--- config.mk ---
export PLATFORM = ihp-sg13g2
export DESIGN_NAME = pattern_scan_ctrl
export DESIGN_NICKNAME = d
export VERILOG_FILES = /design/src/rtl/pattern_scan_ctrl.sv
export SDC_FILE = /design/constraint.sdc
export NUM_CORES = 1
export LEC_CHECK = 0
export BUFFER_PORTS_ARGS = -buffer_cell sg13g2_buf_4
export CAP_MARGIN = 10
export CORE_ASPECT_RATIO = 1.4
export CORE_MARGIN = 20
export CORE_UTILIZATION = 25
export CTS_BUF_LIST = sg13g2_buf_4
export DETAILED_ROUTE_END_ITERATION = 16
export SETUP_SLACK_MARGIN = 0.05
export SYNTH_ARGS = -nofsm -noshare
export SYNTH_HDL_FRONTEND = slang
export SYNTH_SLANG_ARGS = --single-unit
--- constraint.sdc ---
create_clock -name Clock -period 2.18 [get_ports Clock]
set_input_delay 0.109 -clock Clock [delete_from_list [all_inputs] [get_ports Clock]]
set_output_delay 0.109 -clock Clock [all_outputs]
set_load 0.01 [all_outputs]
--- src/rtl/pattern_scan_ctrl.sv ---
// pattern_scan_ctrl: word-level controller around an overlapping "1101" Mealy detector.
// Shifts each accepted word MSB-first, counts matches and records the first match position.
module pattern_scan_ctrl #(
   parameter int WIDTH = 8,
   parameter int CNT_W = 4,
   parameter int POS_W = 3
) (
   input  logic             Clock,
   input  logic             Reset,
   input  logic [WIDTH-1:0] in_data,
   input  logic             in_chain,
   input  logic             in_valid,
   output logic             in_ready,
   output logic [CNT_W-1:0] out_count,
   output logic [POS_W-1:0] out_first,
   output logic             out_found,
   output logic             out_valid,
   input  logic             out_ready
);
   localparam int               IDX_W    = (WIDTH > 1) ? $clog2(WIDTH) : 1;
   localparam logic [IDX_W-1:0] LAST_IDX = IDX_W'(WIDTH - 1);
   localparam logic [CNT_W-1:0] CNT_MAX  = {CNT_W{1'b1}};

   typedef enum logic [1:0] {IDLE = 2'd0, SHIFT = 2'd1, REPORT = 2'd2} ctrl_e;
   typedef enum logic [1:0] {S0 = 2'd0, S1 = 2'd1, S2 = 2'd2, S3 = 2'd3} det_e;

   ctrl_e            state_r, state_nxt_s;
   det_e             det_r, det_nxt_s;
   logic [WIDTH-1:0] shreg_r;
   logic [IDX_W-1:0] bit_idx_r;
   logic [CNT_W-1:0] count_r;
   logic [POS_W-1:0] first_r;
   logic             found_r;
   logic             in_ready_r;
   logic             out_valid_r;
   logic             bit_s;
   logic             match_s;
   logic             accept_s;

   // Next-state for the controller and the bit-serial detector; the detector moves only in SHIFT.
   always_comb begin
      state_nxt_s = state_r;
      det_nxt_s   = det_r;
      match_s     = 1'b0;
      accept_s    = 1'b0;
      bit_s       = shreg_r[WIDTH-1];
      case (state_r)
         IDLE: begin
            if (in_valid) begin
               accept_s    = 1'b1;
               state_nxt_s = SHIFT;
               if (!in_chain) begin
                  det_nxt_s = S0;
               end else begin
                  det_nxt_s = det_r;
               end
            end else begin
               state_nxt_s = IDLE;
            end
         end
         SHIFT: begin
            case (det_r)
               S0:      det_nxt_s = bit_s ? S1 : S0;
               S1:      det_nxt_s = bit_s ? S2 : S0;
               S2:      det_nxt_s = bit_s ? S2 : S3;
               S3: begin
                  if (bit_s) begin
                     match_s   = 1'b1;
                     det_nxt_s = S1;
                  end else begin
                     det_nxt_s = S0;
                  end
               end
               default: det_nxt_s = S0;
            endcase
            if (bit_idx_r == LAST_IDX) begin
               state_nxt_s = REPORT;
            end else begin
               state_nxt_s = SHIFT;
            end
         end
         REPORT: begin
            if (out_ready) begin
               state_nxt_s = IDLE;
            end else begin
               state_nxt_s = REPORT;
            end
         end
         default: state_nxt_s = IDLE;
      endcase
   end

   // State, handshake flags and per-word result registers; handshake flags follow the next state.
   always_ff @(posedge Clock) begin
      if (Reset) begin
         state_r     <= IDLE;
         det_r       <= S0;
         shreg_r     <= {WIDTH{1'b0}};
         bit_idx_r   <= {IDX_W{1'b0}};
         count_r     <= {CNT_W{1'b0}};
         first_r     <= {POS_W{1'b0}};
         found_r     <= 1'b0;
         in_ready_r  <= 1'b1;
         out_valid_r <= 1'b0;
      end else begin
         state_r     <= state_nxt_s;
         det_r       <= det_nxt_s;
         in_ready_r  <= (state_nxt_s == IDLE);
         out_valid_r <= (state_nxt_s == REPORT);
         if (accept_s) begin
            shreg_r   <= in_data;
            bit_idx_r <= {IDX_W{1'b0}};
            count_r   <= {CNT_W{1'b0}};
            first_r   <= {POS_W{1'b0}};
            found_r   <= 1'b0;
         end else if (state_r == SHIFT) begin
            shreg_r   <= {shreg_r[WIDTH-2:0], 1'b0};
            bit_idx_r <= bit_idx_r + IDX_W'(1);
            if (match_s) begin
               if (count_r != CNT_MAX) begin
                  count_r <= count_r + CNT_W'(1);
               end else begin
                  count_r <= count_r;
               end
               if (!found_r) begin
                  first_r <= POS_W'(bit_idx_r);
                  found_r <= 1'b1;
               end else begin
                  found_r <= found_r;
               end
            end else begin
               count_r <= count_r;
            end
         end else begin
            shreg_r <= shreg_r;
         end
      end
   end

   assign in_ready  = in_ready_r;
   assign out_valid = out_valid_r;
   assign out_count = count_r;
   assign out_first = first_r;
   assign out_found = found_r;

endmodule

--- ihp-sg13g2_excerpts/config.mk ---
# Excerpt of ihp-sg13g2/config.mk
# The design's config.mk overrides what is set with ?=.
export DONT_USE_CELLS += \
sg13g2_lgcp_1 \
sg13g2_sighold \
sg13g2_slgcp_1 \
sg13g2_dfrbp_2
export IO_PLACER_V ?= Metal2
export IO_PLACER_H ?= Metal3
export MIN_ROUTING_LAYER    ?= Metal2
export MAX_ROUTING_LAYER    ?= Metal5
--- ihp-sg13g2_excerpts/tech.lef ---
# Excerpt of ihp-sg13g2/lef/sg13g2_tech.lef
LAYER Metal1
  TYPE ROUTING ;
  DIRECTION HORIZONTAL ;
  PITCH 0.42 ;
  WIDTH 0.16 ;
END Metal1
LAYER Metal2
  TYPE ROUTING ;
  DIRECTION VERTICAL ;
  PITCH 0.48 ;
  WIDTH 0.20 ;
END Metal2
LAYER Metal3
  TYPE ROUTING ;
  DIRECTION HORIZONTAL ;
  PITCH 0.42 ;
  WIDTH 0.20 ;
END Metal3
LAYER Metal4
  TYPE ROUTING ;
  DIRECTION VERTICAL ;
  PITCH 0.48 ;
  WIDTH 0.20 ;
END Metal4
LAYER Metal5
  TYPE ROUTING ;
  DIRECTION HORIZONTAL ;
  PITCH 0.42 ;
  WIDTH 0.20 ;
END Metal5
# Excerpt of ihp-sg13g2/lef/sg13g2_stdcell.lef
SITE CoreSite
  CLASS CORE ;
  SIZE 0.48 BY 3.78 ;
END CoreSite
--- ihp-sg13g2_excerpts/setRC.tcl ---
# Excerpt of ihp-sg13g2/setRC.tcl
# Resistance in kohm and capacitance in pF, per um of wire. Final timing uses extracted values instead.
set_layer_rc -layer Metal2 -resistance 2.53519E-03 -capacitance 1.69121E-04
set_layer_rc -layer Metal3 -resistance 1.54329E-03 -capacitance 1.82832E-04
set_layer_rc -layer Metal4 -resistance 6.31424E-04 -capacitance 1.66454E-04
set_layer_rc -layer Metal5 -resistance 6.84051E-04 -capacitance 8.57431E-05
set_wire_rc -signal -resistance 2.07259E-03 -capacitance 1.73072E-04
set_wire_rc -clock -resistance 2.48603E-03 -capacitance 1.44812E-04
--- ihp-sg13g2_excerpts/cells.lib ---
/* Parts of the Liberty data used for synthesis and timing (excerpt, values as in the source). It
   holds, for a selection of cell families, the type with the most instances after synthesis (run
   1). It also covers part of the worst setup path after synthesis (run 1). Delay tables are given
   for some arcs of that path. Everything else is left out. */
/* ihp-sg13g2/lib/sg13g2_stdcell_typ_1p20V_25C.lib */
library (sg13g2_stdcell_typ_1p20V_25C) {
  delay_model : table_lookup;
  capacitive_load_unit (1,pf);
  leakage_power_unit : "1pW";
  time_unit : "1ns";
  voltage_unit : "1V";
  nom_temperature : 25;
  nom_voltage : 1.2;
  operating_conditions (sg13g2_stdcell_typ_1p20V_25C) {
    process : 1;
    temperature : 25;
    voltage : 1.2;
  }
  lu_table_template (TIMING_DELAY_7x7ds1) {
    variable_1 : input_net_transition;
    variable_2 : total_output_net_capacitance;
  }
  cell (sg13g2_a21oi_1) {
    area : 9.072;
    cell_leakage_power : 114.477;
    pin (Y) {
      direction : "output";
      function : "!((A1*A2)+B1)";
    }
    pin (A1) {
      direction : "input";
      capacitance : 0.00301392;
    }
    pin (A2) {
      direction : "input";
      capacitance : 0.00304949;
    }
    pin (B1) {
      direction : "input";
      capacitance : 0.00287829;
    }
  }
  cell (sg13g2_and4_1) {
    area : 14.5152;
    pin (X) {
      direction : "output";
      function : "(A*B*C*D)";
      timing () {
        related_pin : "D";
        timing_sense : positive_unate;
        timing_type : combinational;
        cell_rise (TIMING_DELAY_7x7ds1) {
          index_1 ("0.0186, 0.0966, 0.174, 0.3294, 0.6408, 1.263, 2.5074");
          index_2 ("0.001, 0.0234, 0.039, 0.0648, 0.108, 0.18, 0.3");
          values ( \
            "0.139669, 0.222515, 0.268042, 0.340424, 0.460277, 0.659686, 0.992166", \
            "0.167619, 0.250848, 0.296248, 0.368772, 0.488779, 0.688332, 1.02136", \
            "0.188147, 0.272422, 0.317811, 0.390374, 0.51056, 0.710065, 1.04319", \
            "0.219707, 0.306693, 0.352879, 0.425586, 0.545731, 0.74549, 1.07782", \
            "0.266848, 0.358678, 0.406037, 0.478739, 0.599117, 0.799065, 1.13135", \
            "0.328531, 0.433812, 0.482444, 0.556144, 0.67682, 0.876498, 1.209", \
            "0.406744, 0.535035, 0.590055, 0.667628, 0.790693, 0.991839, 1.32368" \
          );
        }
      }
    }
    pin (A) {
      direction : "input";
      capacitance : 0.00236977;
    }
    pin (B) {
      direction : "input";
      capacitance : 0.00249579;
    }
    pin (C) {
      direction : "input";
      capacitance : 0.00249119;
    }
    pin (D) {
      direction : "input";
      capacitance : 0.00249915;
    }
  }
  cell (sg13g2_dfrbpq_1) {
    area : 48.9888;
    cell_leakage_power : 510.516;
    pin (Q) {
      direction : "output";
      function : "IQ";
      timing () {
        related_pin : "CLK";
        timing_sense : non_unate;
        timing_type : rising_edge;
        cell_fall (TIMING_DELAY_7x7ds1) {
          index_1 ("0.0186, 0.0966, 0.174, 0.3294, 0.6408, 1.263, 2.5074");
          index_2 ("0.001, 0.0234, 0.039, 0.0648, 0.108, 0.18, 0.3");
          values ( \
            "0.154285, 0.209118, 0.243731, 0.300859, 0.396453, 0.555453, 0.820278", \
            "0.191894, 0.246853, 0.281603, 0.338701, 0.434144, 0.593605, 0.857955", \
            "0.217177, 0.272107, 0.306819, 0.363899, 0.459339, 0.618299, 0.883161", \
            "0.253708, 0.308658, 0.343414, 0.400468, 0.495945, 0.654813, 0.919667", \
            "0.304544, 0.359502, 0.394272, 0.451322, 0.546755, 0.705678, 0.97054", \
            "0.373717, 0.428682, 0.463415, 0.520528, 0.615938, 0.774976, 1.03977", \
            "0.460282, 0.51517, 0.549932, 0.607023, 0.702482, 0.861511, 1.12629" \
          );
        }
      }
    }
    pin (CLK) {
      direction : "input";
      capacitance : 0.00276968;
    }
    pin (D) {
      direction : "input";
      capacitance : 0.00141962;
    }
    pin (RESET_B) {
      direction : "input";
      capacitance : 0.00508666;
    }
    ff (IQ,IQN) {
      clear : "RESET_B'";
      clocked_on : "CLK";
      next_state : "D";
    }
  }
  cell (sg13g2_nand2_1) {
    area : 7.2576;
    cell_leakage_power : 81.2456;
    pin (Y) {
      direction : "output";
      function : "!(A*B)";
    }
    pin (A) {
      direction : "input";
      capacitance : 0.00288593;
    }
    pin (B) {
      direction : "input";
      capacitance : 0.00297812;
    }
  }
  cell (sg13g2_nand3b_1) {
    area : 12.7008;
    pin (Y) {
      direction : "output";
      function : "!(!A_N*B*C)";
      timing () {
        related_pin : "A_N";
        timing_sense : positive_unate;
        timing_type : combinational;
        cell_fall (TIMING_DELAY_7x7ds1) {
          index_1 ("0.0186, 0.0966, 0.174, 0.3294, 0.6408, 1.263, 2.5074");
          index_2 ("0.001, 0.0234, 0.039, 0.0648, 0.108, 0.18, 0.3");
          values ( \
            "0.0761481, 0.214057, 0.307378, 0.461502, 0.71923, 1.14883, 1.86472", \
            "0.107709, 0.245637, 0.339225, 0.493611, 0.751407, 1.18122, 1.89755", \
            "0.127132, 0.265134, 0.35891, 0.513288, 0.772956, 1.2013, 1.91731", \
            "0.155041, 0.292877, 0.386609, 0.541097, 0.799201, 1.22905, 1.94541", \
            "0.192686, 0.330485, 0.424028, 0.578499, 0.836764, 1.26663, 1.98261", \
            "0.239366, 0.381156, 0.473999, 0.627672, 0.88559, 1.31557, 2.03175", \
            "0.293573, 0.447047, 0.540555, 0.693723, 0.950757, 1.38022, 2.09688" \
          );
        }
      }
    }
    pin (A_N) {
      direction : "input";
      capacitance : 0.00222256;
    }
    pin (B) {
      direction : "input";
      capacitance : 0.00297309;
    }
    pin (C) {
      direction : "input";
      capacitance : 0.00298984;
    }
  }
  cell (sg13g2_nor2_1) {
    area : 7.2576;
    cell_leakage_power : 82.9235;
    pin (Y) {
      direction : "output";
      function : "!(A+B)";
    }
    pin (A) {
      direction : "input";
      capacitance : 0.00304068;
    }
    pin (B) {
      direction : "input";
      capacitance : 0.00291906;
    }
  }
}
Word-level counts from Yosys, hierarchy flattened
Index checks and enable logic that the tools add are counted. W data, S select, Z words.

Output and inout port bits: 10. Register bits after elaboration: 25. Logic and storage cells: 51. Input port bits: 13.

Bitwise operators: 1. Multiplexer cells: 18. Equal/unequal tests: 10. Reduce and logical (&&, ||, !) cells: 11. Add/subtract/negate cells: 2.

Operators with widths (number): $mux W8 (2); $pmux W2 S3 (2); $mux W2 (5); $reduce_and A3 Y1 (3); $eq A2 B2 Y1 const B (4); $mux W1 (8); $logic_not A2 Y1 (3); $add A4 B1 Y4 const B (1); $eq A2 B1 Y1 const B (2); $ne A2 B2 Y1 const B (2); $ne A4 B4 Y1 const B (1); $pmux W2 S2 (1); $reduce_bool A2 Y1 (2); $reduce_or A2 Y1 (2); $add A3 B1 Y3 const B (1); $eq A3 B3 Y1 const B (1); $reduce_and A2 Y1 (1); $not A1 Y1 (1).

Depth between registers and ports, before layout
Gate-level depths: netlist (run 1).

Word-level depth: 4. Depth in mapped cells: 5. Gate-level depth less buffers: 4.

Worst setup path after synthesis (run 1)
No wires, ideal clock.

Path kind: flip-flop to flip-flop. Start point: register state_r[1]. End point: register count_r[2], in the netlist out_count[2]. Arrival time: 777 ps. Data required time: 2060 ps. Path buffers: 0. Clock period less this slack: 897 ps. Stages on the path, launching flop included: 5. Setup slack: 1283 ps. Cells stage by stage: dfrbpq_1 > nand3b_1 > nor3_2 > and4_1 > nor3_1.

Longest elaborated chain between the ends: 3.

RTL lines: from (decl) (RTL line 27) `ctrl_e state_r, state_nxt_s;`; from (signal assigned) (RTL line 106) `state_r <= state_nxt_s;`; $eq A2 B1 Y1 or $logic_not A2 Y1 (tied branches) (RTL line 47, 116); $mux W1 (RTL line 47) `case (state_r)`; $reduce_and A3 Y1 (no line) or $reduce_or A2 Y1 (tied branches); to (signal assigned) (RTL line 113) `count_r <= {CNT_W{1'b0}};`; to (signal assigned) (RTL line 121) `count_r <= count_r + CNT_W'(1);`; to (signal assigned) (RTL line 123) `count_r <= count_r;`; to (decl) (RTL line 31) `logic [CNT_W-1:0] count_r;`.

Several ways; a longest one is shown, not always the timed one. A chain may end at the register's enable or synchronous reset.

Worst setup path in the final report (run 1)
Start point: register state_r[0]. End point: register count_r[2], in the netlist out_count[2].

The elaborated chain is that of the path after synthesis.

The excerpt's cells in the synthesized netlist (run 1)
Cells by type: dfrbpq_1 (number 24, area of all instances 1175.7 sq um); a21oi_1 (number 17, area of all instances 154.2 sq um); nand2_1 (number 15, area of all instances 108.9 sq um); nor2_1 (number 11, area of all instances 79.8 sq um); nand3b_1 (number 2, area of all instances 25.4 sq um); and4_1 (number 1, area of all instances 14.5 sq um); other types (19) (number 48, area of all instances 482.4 sq um); all cells (number 118, area of all instances 2040.9 sq um).

Slew, load and delay along the worst setup path after synthesis (run 1)
No wires, ideal clock.

Path kind: flip-flop to flip-flop. Clock arrival at the launching flip-flop: 0.0000 ns.

Arcs: dfrbpq_1 (arc CLK -> Q, transitions rise -> fall, input transition 0.0000 ns, load 0.0229 pF, arc delay 0.1989 ns); nand3b_1 (arc A_N -> Y, transitions fall -> fall, input transition 0.0772 ns, load 0.0146 pF, arc delay 0.1835 ns); nor3_2 (arc B -> Y, transitions fall -> rise, input transition 0.1485 ns, load 0.0168 pF, arc delay 0.1741 ns); and4_1 (arc D -> X, transitions rise -> rise, input transition 0.1504 ns, load 0.0030 pF, arc delay 0.1893 ns); nor3_1 (arc C -> Y, transitions rise -> fall, input transition 0.0399 ns, load 0.0014 pF, arc delay 0.0314 ns).

Arrival time: 0.7771 ns. Data required time: 2.0600 ns. Setup slack: 1.2830 ns.

==> flow_metrics.tcl, run 1 <==
set metrics [dict create \
    status "complete, no violations" \
    taps 0 \
    grt_pass1_wl_microns 5558 \
    vias 877 \
    cap_violations 0 \
    reg2reg_depth 4 \
    crit_path_frequent_cell "nor3_1" \
    final_common_cell "buf_4" \
    path_cells "nor3_1 > or2_1 > buf_1 > nor3_1" \
    cts.path.max_buffers 2 \
    place.gp.congestion 0.4903 \
    grt_max_degree 9 \
    path_class "register to register" \
    globalRoute.busiestLayer "Metal2" \
    slew-limit-headroom_pct 85.17 \
    worstPathArrival_ns 1.13 \
    synthDistinctLibCells 25 \
    synth_xor_area_share_pct 2.845 \
    drtAntennaViolNets 0 \
    grt.metal2_usage_pct 9.759 \
    core_area_sq_um 7740 \
    antenna_found_initial 0 \
    drc 0 \
    drive_gt1_share_pct 17.37 \
    synth-compound-area-share_pct 13.23 \
    cts_tree "done" \
    io_pins 23 \
    cp-start-kind "register" \
    dieWidth_microns 116.4 \
    critPathRequiredTime_ns 2.25 \
    finalCoreUtilization_pct 33.38 \
    cts_resized 0 \
    die_y_microns 146.9 \
    cp.depth 4 \
    ff2ff_setup_slack_ns 1.12 \
    via_per_inst 5.251 \
    clk_latency_ns 0.19 \
    cts_hold_buf 0 \
    synth_area_sq_um 2041 \
    area_growth_pct 26.58 \
    worstReg2RegEnd "out_count[2]" \
    layout_common_cells "buf_4 (27), dfrbpq_1 (24), tiehi (24), a21oi_1 (17), nand2_1 (15)" \
    h-tree-depth 2 \
    drv_slew 0 \
    yosys.area_share.simple_pct 22.67 \
    grt_pass1_vias 855 \
    initialDrtViolationCount 32 \
    numCtsBuffers 5 \
    hold_violations 0 \
    syn_avg_cell_area_sq_um 17.30 \
    grt_overflow 0 \
    grt_usage_pct 3.054 \
    synth-seq-area-share_pct 57.61 \
    worst_clock_skew_ns 0.004380 \
    synthCells 118 \
    setup_violations 0 \
    synth.area.mux_share_pct 0 \
    fin_crit_ns 1.058 \
    fin_tns_setup_ns 0 \
    wirelength_microns 3474 \
    startpoint "state_r[0]" \
    endpoint "out_count[2]" \
    cpLargestDelayFamily "simple AND/OR/NAND/NOR gates" \
    grt_use_metal4_pct 0 \
    crit_buf_inv 1 \
    worstMarginPinSlew_ns 0.3719 \
    drv_fanout 0 \
    dr.pass1.iters 4 \
    port_buffers 22 \
    start_util_pct 26.37 \
    slowest_delay_ns 0.27 \
    power_density_nw_per_um2 325.4 \
    cp_max_fo 7 \
    critPathSlowestCell "nor3_1" \
    clk_pin_slew_ns 0.04 \
    diodes 0 \
    end_kind "register" \
    fp-row-count 27 \
    hold_class "primary input to register" \
    clockRootBuffer "buf_4" \
    ir_worst_vdd_mv 1.439 \
    global_route.usage.metal3_pct 3.350 \
    rsz0062_at_grt "false" \
    die-area_sq_um 17100 \
    dpl.hpwl_microns 2782 \
    post_drt_wl_per_cell_microns 20.80 \
    clock.fmax_ghz 0.9456 \
    nNetsFinal 182 \
    cts_setup_buffers 0 \
    r2r-start "state_r[0]" \
    power_leakage_nw 331.5 \
    synth-seq-cells 24 \
    yosysWarnings 1 \
    cts.sinks 24 \
    post-route-period-util_pct 48.51 \
    synth_comb_area_leader "simple AND/OR/NAND/NOR gates" \
]
## how the worst min path moves through the flow
stage / slack (ns) / end / cells after the start / start
6_report: 0.08 / det_r[0] / 2 / Reset
4_1_cts: 0.07 / det_r[0] / 2 / Reset
3_5_place_dp: 0.27 / det_r[0] / 2 / Reset
3_3_place_gp: 0.27 / shreg_r[6] / 2 / Reset
5_1_grt: 0.06 / shreg_r[6] / 2 / Reset
2_1_floorplan: 0.16 / shreg_r[4] / 1 / Reset
## sequential cells by signal, summed over array words and instances, names as in the netlist
signal	cells
det_r	2
state_r	2
out_first	3
in_ready	1
out_found	1
shreg_r	8
bit_idx_r	3
out_count	4
## cell families after synthesis
group                  after synthesis
AO/OA/AOI/OAI                       28
XOR/XNOR                             4
buffers and inverters                9
flip-flops                          24
other                                1
AND/OR/NAND/NOR                     52
## cell usage after synthesis (all sizes together)
cell type	number	share of area [%]
xnor2	2	1.4
nand3b	2	1.2
nand2	15	5.3
nand3	4	1.8
or2	2	0.89
a21o	1	0.62
a22oi	7	3.7
and2	1	0.44
dfrbpq	24	58
nor2	11	3.9
tiehi	1	0.36
and4	1	0.71
inv	4	1.1
nor3	7	3.8
or3	2	1.2
o21ai	3	1.3
and3	1	0.62
nor2b	2	0.89
a21oi	17	7.6
nand2b	4	1.8
buf	5	2.2
xor2	2	1.4
## stage by stage
| stage | cell area, sq um | worst slack (ns) | total power (W) | hold slack, ns | std cells |
|---|---|---|---|---|---|
| 2_1_floorplan | 2208 | 1.283 | 0.0006526 | 0.1617 | 141 |
| 3_3_place_gp | 2511 | 1.168 | 0.0006727 | 0.2721 | 162 |
| 3_5_place_dp | 2511 | 1.131 | 0.0006731 | 0.2728 | 162 |
| 4_1_cts | 2584 | 1.110 | 0.0008492 | 0.06816 | 167 |
| 5_1_grt | 2584 | 1.052 | 0.0008708 | 0.06265 | 167 |
| 6_report | 2584 | 1.122 | 0.0008406 | 0.07697 | 167 |
## cell type report
class                      count  area [sq um]
clock buffer                   5         72.58
fill                         512          5157
inverter                       4         21.77
multi-input combinational     84         791.1
sequential                    24          1176
tie                           24         174.2
timing repair buffer          26         348.4
## routing by layer
layer | wire (microns) | vias up | part of all wire [%]
Metal5 | 0 | - | 0
Metal4 | 46 | 0 | 1.3
Metal3 | 1087 | 8 | 31
Metal2 | 2341 | 373 | 67
Metal1 | - | 496 | -
## where the power goes
part / internal, W / switching, W
registers: 0.000610 / 0.00000619
clock network: 0.0000846 / 0.0000900
logic: 0.0000230 / 0.0000268
total: 0.000717 / 0.000123
(Power assumes the default switching activity.)
==> inputs of run 2 (changes only) <==
--- a/config.mk
+++ b/config.mk
@@ -5,6 +5,7 @@
 export SDC_FILE = /design/constraint.sdc
 export NUM_CORES = 1
 export LEC_CHECK = 0
+export ABC_AREA = 1
 export BUFFER_PORTS_ARGS = -buffer_cell sg13g2_buf_4
 export CAP_MARGIN = 10
 export CORE_ASPECT_RATIO = 1.4
==> constraint.sdc (replaced) <==
create_clock -name Clock -period 1.1 [get_ports Clock]
set_input_delay 0.055 -clock Clock [delete_from_list [all_inputs] [get_ports Clock]]
set_output_delay 0.055 -clock Clock [all_outputs]
set_load 0.01 [all_outputs]
==> run 2 against run 1 <==
  * Via count increased by 16%
  * Sequential power increased by 100%
  * Non-clock buffer count is 2 higher
  * Maximum frequency is 12% higher
  * Global-route usage is essentially flat
  * Critical path type unchanged
  * Largest cell class unchanged
  * Critical endpoint unchanged
==> flow_metrics.tcl, run 2 <==
set metrics [dict create \
    stdcell_count 199 \
    nNetsFinal 214 \
    dieWidth_microns 119.1 \
    antenna_found_initial 0 \
    cts_tree "done" \
    yosys-top-cells-area "dfrbpq_1 (54%), a21oi_1 (12%), nand2_1 (10%)" \
    drv_slew 0 \
    wirelength_microns 3599 \
    yosysTopAreaCell "dfrbpq_1" \
    synth.most_common_cell "nand2_1" \
    vias 1018 \
    cts_hold_buf 0 \
    critPathRequiredTime_ns 1.18 \
    worstMarginPinSlew_ns 0.1508 \
    ff2ff_setup_slack_ns 0.15 \
    layout_common_cells "nand2_1 (30), a21oi_1 (28), buf_4 (27), dfrbpq_1 (24), tiehi (24)" \
    seqCellArea_sq_um 1176 \
    initialDrtViolationCount 46 \
    dr.pass1.iters 4 \
    dpl_cell_area_sq_um 2689 \
    taps 0 \
    power_leakage_nw 354.0 \
    power_w 0.001699 \
    setup_violations 0 \
    cts.path.max_buffers 2 \
    regMostFlops "shreg_r" \
    dpl.hpwl_microns 2886 \
    end_kind "register" \
    multi_input_area_sq_um 852.8 \
    synthFlopType "dfrbpq_1" \
    grt_usage_pct 3.062 \
    drive_gt1_share_pct 17.59 \
    cp_max_fo 8 \
    synth-seq-area-share_pct 53.73 \
    synth-seq-cells 24 \
    synth_common_cells "nand2_1 (30), a21oi_1 (28), dfrbpq_1 (24)" \
    p_sw_share_pct 15.32 \
    clk_latency_ns 0.19 \
    port_buffers 22 \
    drv_fanout 0 \
    clockRootBuffer "buf_4" \
    clk_pin_slew_ns 0.05 \
    power_density_nw_per_um2 614.7 \
    core_area_sq_um 8332 \
    final_common_cell "nand2_1" \
    grt_pass1_vias 1034 \
    ir_worst_vdd_mv 7.719 \
    syn_avg_cell_area_sq_um 14.99 \
    fin_tns_setup_ns 0 \
    postLayoutCellArea_sq_um 2763 \
    place.gp.congestion 0.4994 \
    drtAntennaViolNets 0 \
    status "complete, no violations" \
    io_pins 23 \
    drc 0 \
    power_frac_comb_pct 7.4 \
    dpl.cell_count 194 \
    start_util_pct 26.26 \
    fin_crit_ns 0.9467 \
    largest_reg_flops 8 \
    post_drt_wl_per_cell_microns 18.09 \
    grt_max_degree 9 \
    yosysWarnings 1 \
    diodes 0 \
    die-area_sq_um 17940 \
    seq_power_share_pct 72.2 \
    fp-row-count 28 \
    synth_area_sq_um 2188 \
    power_frac_clock_pct 20.4 \
    hold_violations 0 \
    path_class "register to register" \
    synthCells 146 \
    via_per_inst 5.116 \
    hold_class "primary input to register" \
    h-tree-depth 2 \
    area_growth_pct 26.29 \
    worstPathArrival_ns 1.02 \
    grt_overflow 0 \
    power.switching_w 0.0002602 \
    worst_clock_skew_ns 0.004472 \
    post-route-period-util_pct 86.07 \
    grt_pass1_wl_microns 5911 \
    fill_cells 573 \
    cp-start-kind "register" \
    synthDistinctLibCells 20 \
    rsz0062_at_grt "true" \
    cts.sinks 24 \
    die_y_microns 150.7 \
    finalCoreUtilization_pct 33.17 \
    p_int_w 0.001438 \
    cap_violations 0 \
    yosysTopAreaCellShare_pct 53.73 \
    slew-limit-headroom_pct 93.99 \
    clock.fmax_ghz 1.056 \
    numCtsBuffers 5 \
]
run 2: cell types whose count changed in the layout (fill, tap and decap cells not counted), moves of 4 or more:
cell / before / now
a22oi_1: 7 / 1
a21oi_1: 17 / 28
inv_1: 4 / 15
nand3_1: 4 / 8
nand2b_1: 4 / 0
nand2_1: 15 / 30
nor2b_1: 2 / 10
run 2: cell type report:
cell class	count	area share (%)
Sequential cell	24	42.55
Multi-Input combinational cell	100	30.86
Timing Repair Buffer	28	13.79
Tie cell	24	6.303
Inverter	18	3.874
Clock buffer	5	2.626
run 2: stage by stage:
step	hold slack, ns	worst slack, ns
2_1_floorplan	0.1077	0.2832
6_report	0.01768	0.1533
5_1_grt	0.01474	0.04622
4_1_cts	0.01318	0.1366
3_5_place_dp	0.2222	0.1502
3_3_place_gp	0.2230	0.1591
run 2: logic make-up (layout without fill, tap and decap cells):
kind of cell / after synthesis / count (layout) / share of synthesized area, %
AO/OA/AOI/OAI: 31 / 31 / 13.10
XOR/XNOR: 1 / 1 / 0.6634
buffers and inverters: 21 / 51 / 6.965
flip-flops: 24 / 24 / 53.73
other: 1 / 24 / 0.3317
AND/OR/NAND/NOR: 68 / 68 / 25.21
run 2: power by group through the flow:
stage	logic [W]	clock network (W)	registers, W
final	0.000126	0.000347	0.00123
after global routing	0.000143	0.000401	0.00122
after CTS	0.000126	0.000369	0.00122
after detailed placement	0.000125	0	0.00124
after global placement	0.000126	0	0.00124
after floorplan	0.0000788	0	0.00124
run 2: repair_timing:
item                                    CTS  global route
endpoints found under the setup margin    0             4
gates resized for setup                   0             1
setup buffers                             0             0
run 2: per-layer routing:
metal	share of wire, %	GRT usage [%]	vias to the layer above	wire length (microns)
Metal3	44	4.777	8	1583
Metal5	0	0	-	0
Metal1	-	-	575	-
Metal2	55	7.903	435	1964
Metal4	1.4	0	0	51
run 2: worst paths after layout:
path	from	endpoint	depth (start not counted)
worst max-delay path	state_r[1]	out_count[2]	7
worst min-delay path	Reset	det_r[0]	2
worst max register to register	state_r[1]	out_count[2]	7
worst min register to register	out_first[0]	out_first[0]	2
run 2: worst max-delay path, stage by stage, from the launching register on:
cell and delay, ns:
dfrbpq_1 0.22, nor2_2 0.12, inv_2 0.08, nor2_2 0.15
buf_8 0.12, nand3_1 0.07, nand2_1 0.04, nor2_1 0.03
==> inputs of run 3 (changes only) <==
--- a/config.mk
+++ b/config.mk
@@ -13,6 +13,7 @@
 export CORE_UTILIZATION = 25
 export CTS_BUF_LIST = sg13g2_buf_4
 export DETAILED_ROUTE_END_ITERATION = 16
+export REMOVE_ABC_BUFFERS = 1
 export SETUP_SLACK_MARGIN = 0.05
 export SYNTH_ARGS = -nofsm -noshare
 export SYNTH_HDL_FRONTEND = slang
==> run 3 against run 2 <==
  * Total power about the same
  * Sequential share of layout area about the same
  * First-iteration DRC count decreased by 26%
  * Combinational power about the same
  * Maximum frequency down 1.1%
  * Via count shrank 0.29%
  * Sequential power about the same
  * Worst setup slack got worse by 0.011 ns
  * Hold slack worse by 0.00092 ns
  * Non-clock buffer count rose by 1
  * Global-route usage is 0.16 points higher
  * Largest cell class unchanged
  * Clock-buffer cell count did not move
  * Highest routed layer unchanged
==> flow_metrics.tcl, run 3 (synthesized netlist as in run 2, its figures left out) <==
set metrics [dict create \
    start_util_pct 26.26 \
    power_frac_comb_pct 7.6 \
    dpl.cell_count 195 \
    drive_gt1_share_pct 17.50 \
    global_route.usage.metal3_pct 4.657 \
    power_w 0.001700 \
    cap_violations 0 \
    rsz0062_at_grt "false" \
    place.gp.congestion 0.4844 \
    numCtsBuffers 5 \
    grt.metal2_usage_pct 8.836 \
    final_common_cell "nand2_1" \
    regMostFlops "shreg_r" \
    clk_latency_ns 0.19 \
    status "complete, no violations" \
    globalRoute.busiestLayer "Metal2" \
    dr.pass1.iters 4 \
    clock.fmax_ghz 1.045 \
    via_per_inst 5.075 \
    drv_fanout 0 \
    grt_usage_pct 3.225 \
    io_pins 23 \
    fill_cells 581 \
    dieWidth_microns 119.1 \
    clockRootBuffer "buf_4" \
    finalCoreUtilization_pct 33.14 \
    setup_violations 0 \
    cts.path.max_buffers 2 \
    largest_reg_flops 8 \
    core_area_sq_um 8332 \
    post_drt_wl_per_cell_microns 19.05 \
    startpoint "state_r[0]" \
    hold_slack_ns 0.01676 \
    grt_pass1_vias 1045 \
    critPathRequiredTime_ns 1.18 \
    dpl.hpwl_microns 3129 \
    grt_pass1_wl_microns 6156 \
    die-area_sq_um 17940 \
    drtAntennaViolNets 0 \
    power_frac_clock_pct 20.4 \
    nNetsFinal 215 \
    seq_power_share_pct 72.0 \
    grt_use_metal4_pct 0 \
    hold_violations 0 \
    drv_slew 0 \
    power_leakage_nw 352.5 \
    wirelength_microns 3809 \
    cts_setup_buffers 0 \
    fin_tns_setup_ns 0 \
    cts_resized 0 \
    drc 0 \
    p_int_w 0.001439 \
    stdcell_count 200 \
    p_sw_share_pct 15.33 \
    grt_max_degree 9 \
    end_kind "register" \
    h-tree-depth 2 \
    worstMarginPinSlew_ns 0.1725 \
    cts_hold_buf 0 \
    r2r-start "state_r[0]" \
    cp-start-kind "register" \
    fp-row-count 28 \
    seqCellArea_sq_um 1176 \
    power.switching_w 0.0002605 \
    post-route-period-util_pct 87.03 \
    vias 1015 \
    taps 0 \
    hold_class "primary input to register" \
    grt_overflow 0 \
    die_y_microns 150.7 \
    clk_pin_slew_ns 0.05 \
    cts_tree "done" \
    worstHoldStart "Reset" \
    cts.sinks 24 \
    area_growth_pct 26.20 \
    worstPathArrival_ns 1.04 \
    fin_crit_ns 0.9574 \
    worst_clock_skew_ns 0.004737 \
    port_buffers 22 \
    antenna_found_initial 0 \
    cp_max_fo 8 \
    diodes 0 \
    power_density_nw_per_um2 615.4 \
    ir_worst_vdd_mv 12.56 \
    multi_input_area_sq_um 852.8 \
    initialDrtViolationCount 34 \
    slew-limit-headroom_pct 93.12 \
    path_class "register to register" \
    layout_common_cells "nand2_1 (30), a21oi_1 (28), buf_4 (28), dfrbpq_1 (24), tiehi (24)" \
]
==> run 3: worst paths after layout <==
check	to	slack, ns	cells past startpoint
min reg2reg	out_first[0]	0.29	2
min	state_r[1]	0.02	2
max	out_count[1]	0.14	8
max reg2reg	out_count[1]	0.14	8
==> run 3: layer usage <==
layer   share of wire, %  routed length [microns]
Metal2                59                     2251
Metal3                40                     1522
Metal4              0.95                       36
Metal5                 0                        0
==> run 3: worst max-delay path, stage by stage, from the launching register on <==
cell,delay [ns]
dfrbpq_1,0.22
inv_4,0.04
nor2_2,0.09
inv_2,0.08
nor2_2,0.12
buf_4,0.15
nand3_1,0.07
nand2_1,0.04
nor2_1,0.03
==> run 3: layout make-up <==
class,instances,share of cell area (%)
Clock buffer,5,2.628
Sequential cell,24,42.58
Multi-Input combinational cell,100,30.88
Tie cell,24,6.307
Timing Repair Buffer,29,13.73
Inverter,18,3.876
==> run 3: power by group through the flow <==
stage / sequential, W / combinational (W) / clock [W]
3_3_place_gp: 0.00124 / 0.000128 / 0
5_1_grt: 0.00122 / 0.000146 / 0.000401
2_1_floorplan: 0.00124 / 0.0000733 / 0
6_report: 0.00122 / 0.000129 / 0.000346
4_1_cts: 0.00122 / 0.000130 / 0.000361
3_5_place_dp: 0.00124 / 0.000129 / 0
==> run 3: per-stage QoR <==
| stage | setup WS [ns] | cell area [sq um] |
|---|---|---|
| after floorplan | 0.2238 | 2310 |
| after global placement | 0.1505 | 2682 |
| after detailed placement | 0.1428 | 2682 |
| after CTS | 0.1214 | 2754 |
| after global routing | 0.05470 | 2762 |
| final | 0.1426 | 2762 |
